<file path="config.mk">
export PLATFORM = ihp-sg13g2
export DESIGN_NAME = instruction_cycle_ctrl
export DESIGN_NICKNAME = d
export VERILOG_FILES = /design/src/rtl/instruction_cycle_pkg.sv /design/src/rtl/mem_wait_timer.sv /design/src/rtl/instruction_cycle_ctrl.sv
export SDC_FILE = /design/constraint.sdc
export NUM_CORES = 1
export LEC_CHECK = 0
export ABC_AREA = 1
export BUFFER_PORTS_ARGS = -buffer_cell sg13g2_buf_2
export CAP_MARGIN = 20
export CORE_ASPECT_RATIO = 1.5
export CORE_MARGIN = 20
export CORE_UTILIZATION = 45
export CTS_CLUSTER_SIZE = 6
export DETAILED_ROUTE_END_ITERATION = 8
export PLACE_DENSITY = 0.69
export REMOVE_ABC_BUFFERS = 1
export SLEW_MARGIN = 20
export SYNTH_ARGS = -nofsm -noshare
export SYNTH_HDL_FRONTEND = slang
export SYNTH_SLANG_ARGS = --single-unit
</file>
<file path="constraint.sdc">
create_clock -name clk -period 2 [get_ports clk]
set_input_delay 0.1 -clock clk [delete_from_list [all_inputs] [get_ports clk]]
set_output_delay 0.1 -clock clk [all_outputs]
set_load 0.1 [all_outputs]
</file>
<file path="src/rtl/instruction_cycle_pkg.sv">
// Shared types and constants for the multi-cycle instruction sequencer.
package instruction_cycle_pkg;

  typedef enum logic [2:0] {
    IDLE      = 3'd0,
    FETCH     = 3'd1,
    DECODE    = 3'd2,
    EXECUTE   = 3'd3,
    MEMORY    = 3'd4,
    WRITEBACK = 3'd5,
    HALT      = 3'd6,
    ERROR     = 3'd7
  } state_e;

  localparam logic [3:0] DEFAULT_HALT_OPCODE = 4'hF;

  // Memory-class instructions are those with the opcode MSB set.
  function automatic logic is_mem_class(input logic op_msb, input logic mem_stage_en);
    return op_msb & mem_stage_en;
  endfunction

endpackage

</file>
<file path="src/rtl/mem_wait_timer.sv">
// Counts wait cycles of a pending memory request and flags when the allowance runs out.
module mem_wait_timer #(
  parameter int unsigned MEM_WAIT_MAX = 16
) (
  input  logic clk,
  input  logic rst_n,
  input  logic clear,
  input  logic enable,
  input  logic ack,
  output logic expire
);

  localparam int unsigned WAIT_W = (MEM_WAIT_MAX > 2) ? $clog2(MEM_WAIT_MAX) : 1;

  logic [WAIT_W-1:0] wait_cnt;

  // Expires on the last allowed cycle only if ack is still absent; zero disables it.
  assign expire = (MEM_WAIT_MAX != 0) && enable && !ack &&
                  (wait_cnt == WAIT_W'(MEM_WAIT_MAX - 1));

  always_ff @(posedge clk or negedge rst_n) begin
    if (!rst_n) begin
      wait_cnt <= '0;
    end else if (clear) begin
      wait_cnt <= '0;
    end else if ((MEM_WAIT_MAX != 0) && enable && !ack && !expire) begin
      wait_cnt <= wait_cnt + WAIT_W'(1);
    end
  end

endmodule

</file>
<file path="src/rtl/instruction_cycle_ctrl.sv">
// Fetch/decode/execute/memory/writeback sequencer with memory handshake timeout,
// execute stall, halt opcode and retired-instruction counter.
module instruction_cycle_ctrl
  import instruction_cycle_pkg::*;
#(
  parameter int unsigned          OPCODE_W     = 4,
  parameter logic [OPCODE_W-1:0]  HALT_OPCODE  = OPCODE_W'(DEFAULT_HALT_OPCODE),
  parameter bit                   MEM_STAGE_EN = 1'b1,
  parameter int unsigned          MEM_WAIT_MAX = 16,
  parameter int unsigned          CNT_W        = 16
) (
  input  logic                clk,
  input  logic                reset,
  input  logic                start,
  input  logic                mem_ack,
  input  logic                stall,
  input  logic [OPCODE_W-1:0] opcode,
  output logic                fetch,
  output logic                decode,
  output logic                execute,
  output logic                memory,
  output logic                writeback,
  output logic                mem_req,
  output logic                ir_load,
  output logic                pc_inc,
  output logic                halted,
  output logic                timeout_err,
  output logic [CNT_W-1:0]    instr_count
);

  state_e state_q, state_d;
  logic   mem_op_q;
  logic   in_wait;
  logic   wait_clear;
  logic   wait_expire;

  assign in_wait    = (state_q == FETCH) || (state_q == MEMORY);
  assign wait_clear = ((state_d == FETCH) || (state_d == MEMORY)) && !in_wait;

  mem_wait_timer #(
    .MEM_WAIT_MAX (MEM_WAIT_MAX)
  ) u_wait_timer (
    .clk    (clk),
    .rst_n  (reset),
    .clear  (wait_clear),
    .enable (in_wait),
    .ack    (mem_ack),
    .expire (wait_expire)
  );

  // Next-state; ir_load/pc_inc fire in the FETCH cycle that sees the ack.
  always_comb begin
    state_d = state_q;
    ir_load = 1'b0;
    pc_inc  = 1'b0;
    case (state_q)
      IDLE:      if (start) state_d = FETCH;
      FETCH: begin
        if (mem_ack) begin
          state_d = DECODE;
          ir_load = 1'b1;
          pc_inc  = 1'b1;
        end else if (wait_expire) begin
          state_d = ERROR;
        end
      end
      DECODE:    state_d = (opcode == HALT_OPCODE) ? HALT : EXECUTE;
      EXECUTE:   if (!stall) state_d = mem_op_q ? MEMORY : WRITEBACK;
      MEMORY: begin
        if (mem_ack)          state_d = WRITEBACK;
        else if (wait_expire) state_d = ERROR;
      end
      WRITEBACK: state_d = FETCH;
      HALT:      if (start) state_d = FETCH;
      ERROR:     state_d = ERROR;
      default:   state_d = IDLE;
    endcase
  end

  // State, decoded Moore outputs (registered from next state) and counters.
  always_ff @(posedge clk or negedge reset) begin
    if (!reset) begin
      state_q     <= IDLE;
      mem_op_q    <= 1'b0;
      instr_count <= '0;
      fetch       <= 1'b0;
      decode      <= 1'b0;
      execute     <= 1'b0;
      memory      <= 1'b0;
      writeback   <= 1'b0;
      mem_req     <= 1'b0;
      halted      <= 1'b0;
      timeout_err <= 1'b0;
    end else begin
      state_q <= state_d;
      if (state_q == DECODE) begin
        mem_op_q <= is_mem_class(opcode[OPCODE_W-1], MEM_STAGE_EN);
      end
      if (state_q == WRITEBACK) begin
        instr_count <= instr_count + CNT_W'(1);
      end
      fetch       <= (state_d == FETCH);
      decode      <= (state_d == DECODE);
      execute     <= (state_d == EXECUTE);
      memory      <= (state_d == MEMORY);
      writeback   <= (state_d == WRITEBACK);
      mem_req     <= (state_d == FETCH) || (state_d == MEMORY);
      halted      <= (state_d == HALT);
      timeout_err <= (state_d == ERROR);
    end
  end

endmodule

</file>
# Yosys cells after proc, flatten, opt, wreduce, memory -nomap -nowiden
# Cells that the tools add are included.
# totals
word_cells	54
regBits	32
inputBits	9
# op_classes
n_addsub	2
reduce_logical	12
eq_ne	16
mux	12
# op_table
cell	n
$eq A3 B3 Y1 const B	8
$pmux W3 S7	1
$mux W3	6
$add A16 B1 Y16 const B	1
$eq A3 B2 Y1 const B	4
$eq A4 B4 Y1 const B	2
$mux W4	2
$eq A3 B1 Y1 const B	2
$add A4 B1 Y4 const B	1
$logic_and A1 B1 Y1	4
$logic_not A1 Y1	3
$logic_not A3 Y1	1
$mux W1	3
$logic_or A1 B1 Y1	2
$reduce_bool A2 Y1	1
$reduce_or A2 Y1	1

# Depth between registers and ports, before layout
# logic_depth
ltp_word	11
depth_mapped	11

# Hierarchy
# Synthesis repeated with hierarchy kept, for this count alone.
# hier_totals
cells_unflattened	165
area_unflattened_um2	2719.7
# modules_own_cells
mod	seq_area_each_um2	area_per_inst_um2	instances	cells_per_inst
instruction_cycle_ctrl	1371.7	2298.7	1	135
mem_wait_timer	196.0	420.9	1	30

# Worst setup path after synthesis
# OpenSTA, ideal clock, no wires.
# synth_timing
path_kind	reg-to-output
startpoint	reg state_q[1]
endpoint	out pc_inc
path_stages_with_launch	10
slack_ns	-0.330
n_path_buf	1
required_ns	1.900
arrival_ns	2.230
cell_sequence	dfrbpq_1 > inv_8 > nand3_1 > nand2_2 > a21oi_1 > nand2_1 > nand2_1 > nand2_2 > nor3_1 > buf_1
# synth_between
elab_chain_len	2
# synth_lines
item	line	text
start, declared	instruction_cycle_ctrl.sv:31	state_e state_q, state_d;
start signal, assigned	instruction_cycle_ctrl.sv:95	state_q <= state_d;
$eq A3 B1 Y1	n/a	
$mux W1	n/a	
end, declared	instruction_cycle_ctrl.sv:25	output logic pc_inc,
# Every way passes these cells.

# Worst setup path after layout
# layout_timing
startpoint	reg state_q[2]
endpoint	out pc_inc
# layout_between
elab_chain_len	2
# layout_lines
item	line	text
$eq A3 B1 Y1	instruction_cycle_ctrl.sv:56	case (state_q)
$mux W1	instruction_cycle_ctrl.sv:56	
# Every way passes these cells.

==> impl_metrics.ini <==
[status]
status = complete, no violations

[sta]
slew_headroom_pct = 88.9
fmax_mhz = 604
worst_pin_slew_ps = 277
rsz0062_at_grt = no
finalSetupViolCount = 0
fin_crit_ps = 1660
final_max_slew_viol_count = 0
fanout_violations = 0
finClkSkew_ps = 3.76
fin_ws_ps = 344
post-route-period-util_pct = 82.8
hold_viol_final = 0

[routing]
drc_errors = 0
ant_nets = 0
drt_pass1_iterations = 4
vias_per_cell = 5.67
routedWlPerCell_um = 23.0
dr_total_vias = 1186
drt_iter0_markers = 83
wl_um = 4800

[logic_synthesis]
syn-cell-area_sq_mm = 0.00276
synth_top_area_share_pct = 56.8
yosysMostFrequentCell = dfrbpq_1
synthTopCellsByArea = dfrbpq_1, nand2_1, nand3_1
synthFlopType = dfrbpq_1
ys.warnings.count = 1
ys_ff_latch = 32
synth_top_cell_by_area = dfrbpq_1
synth_commonest_cells = dfrbpq_1, nand2_1, nand3_1, inv_1, xnor2_1
syn_avg_cell_area_sq_um = 16.9
ys_seq_area_share_pct = 56.8
ys_types = 25
synth_cells = 163

[grt]
grt_pass1_wl_um = 7900
grt_pass1_vias = 1285
antenna_found_initial = 0
grt_max_degree = 9
grt.total_usage_pct = 5.41
overflow = 0

[clock_network]
cts_hold_buf = 0
cts_buffers = 9
root_buffer = buf_4
cts_max_level = 3
cts_tree = done
clkTransAtPathRegs_ps = 40
clock_sinks = 32
post_cts_resize_count = 0
clk_latency_ps = 220
cts_buffer_depth = 2
cts_setup_buffers = 0

[floorplanning]
nWellTaps = 0
initial_core_util_pct = 48.0
die_h_um = 136
fp.dieW_um = 104
core-area_sq_mm = 0.00575
row_count = 24
io_pins = 35
dieArea_sq_mm = 0.0141

[worst_setup_path]
worstPathRequired_ps = 1900
rr_worst_depth = 8
crit_path_max_fanout = 7
critPathCaptureType = primary output
crit_path_start_kind = register
worstSetupPathType = register to primary output
critPathArrivalTime_ps = 1560

[power_and_ir_drop]
powerDensity_mw_per_mm2 = 365
combPwrFrac_pct = 1.5
vdd_drop_max_v = 0.00519
p_leak_nw = 173
intPower_w = 0.00102
p_sw_share_pct = 13.1
pwr-share-seq_pct = 72.4
pwr-share-clk_pct = 26.1
p_switching_w = 0.000155

[min_path]
hp-class = primary input to register
hold_depth = 2

[layout]
syn_to_final_growth_pct = 16.7
largest_register_ffs = 16
drive_gt1_share_pct = 25.8
nNetsFinal = 220
final_cell_area_sq_mm = 0.00322
top_regs = instr_count x16, u_wait_timer.wait_cnt x4, state_q x3
diodes = 0
regMostFlops = instr_count

[flow_run]
maxCapViolCount = 0

[placement]
dpl_cell_area_sq_mm = 0.00309
gp_congestion = 0.510
place_ws_ps = 565
place.port_buffers = 34
post-dp-hpwl_um = 3810
==> area by class of cell <==
class / instances / area (sq um)
sequential: 32 / 1570
clock buffer: 9 / 131
fill: 319 / 2530
timing repair buffer: 38 / 337
multi-input combinational: 108 / 1050
inverter: 22 / 134
==> layout by cell type, fill, tap and decap left out, types with 2 or more instances in the layout <==
cell | synthesis | final
dfrbpq_1 | 32 | 32
xor2_1 | 3 | 3
nor2b_1 | 5 | 5
nand3_1 | 21 | 21
a21oi_2 | 2 | 2
inv_1 | 20 | 20
o21ai_1 | 5 | 5
a21oi_1 | 4 | 4
nand2b_1 | 2 | 2
buf_1 | 1 | 4
nand2_2 | 4 | 4
buf_4 | 0 | 9
nor2_1 | 7 | 7
nand4_1 | 4 | 4
nand2_1 | 27 | 27
nor3_2 | 2 | 2
xnor2_1 | 11 | 11
buf_2 | 0 | 34
nor3_1 | 5 | 5
==> cell families after synthesis <==
family          count (synthesis)  share of synthesized area (%)
xor+xnor                       14                           7.36
flops                          32                           56.8
mux                             1                          0.657
buf+inv                        23                           5.12
compound gates                 12                           4.40
simple gates                   81                           25.7
==> metal layers <==
layer   vias to the layer above  track usage, %  wire, um
Metal5                        -               0         0
Metal3                       16            7.30      1950
Metal2                      517            15.2      2740
Metal1                      653               -         -
Metal4                        0           0.357       113
==> power by group through the flow <==
stage	clock (W)	sequential (W)	combinational (W)
2_1_floorplan	0	0.000862	0.00000181
3_3_place_gp	0	0.000862	0.0000171
3_5_place_dp	0	0.000862	0.0000178
4_1_cts	0.000317	0.000852	0.0000178
5_1_grt	0.000344	0.000851	0.0000195
6_report	0.000307	0.000852	0.0000172
==> critical path: stages, from the launching register on <==
cell and delay (ps):
dfrbpq_1 250, inv_1 110, nand3_1 110, nand2_2 100, a21oi_1 110, nand2_1 70
nand2_1 60, nand2_2 90, nor3_1 170, buf_2 270
==> path summary, 6_finish.rpt <==
check / startpoint / to / slack, ps
min in group asynchronous: reset / instr_count[11] / 90
hold reg to reg: instr_count[15] / instr_count[15] / 290
hold / removal: opcode[3] / mem_op_q / 80
setup reg to reg: instr_count[0] / instr_count[15] / 550
setup / recovery: state_q[2] / pc_inc / 340
max in group asynchronous: reset / instr_count[3] / 1430
==> stage by stage <==
stage / hold WS (ps) / total power (W) / cells / utilization, % / setup TNS, ps
3_5_place_dp: 279 / 0.000879 / 200 / 53.8 / 0
2_1_floorplan: 197 / 0.000864 / 162 / - / -2380
6_report: 80.3 / 0.00118 / 209 / 56.1 / 0
3_3_place_gp: 269 / 0.000879 / 200 / 53.8 / 0
5_1_grt: 59.7 / 0.00121 / 209 / 56.1 / 0
4_1_cts: 73.6 / 0.00119 / 209 / 56.1 / 0
(Power assumes the default switching activity.)
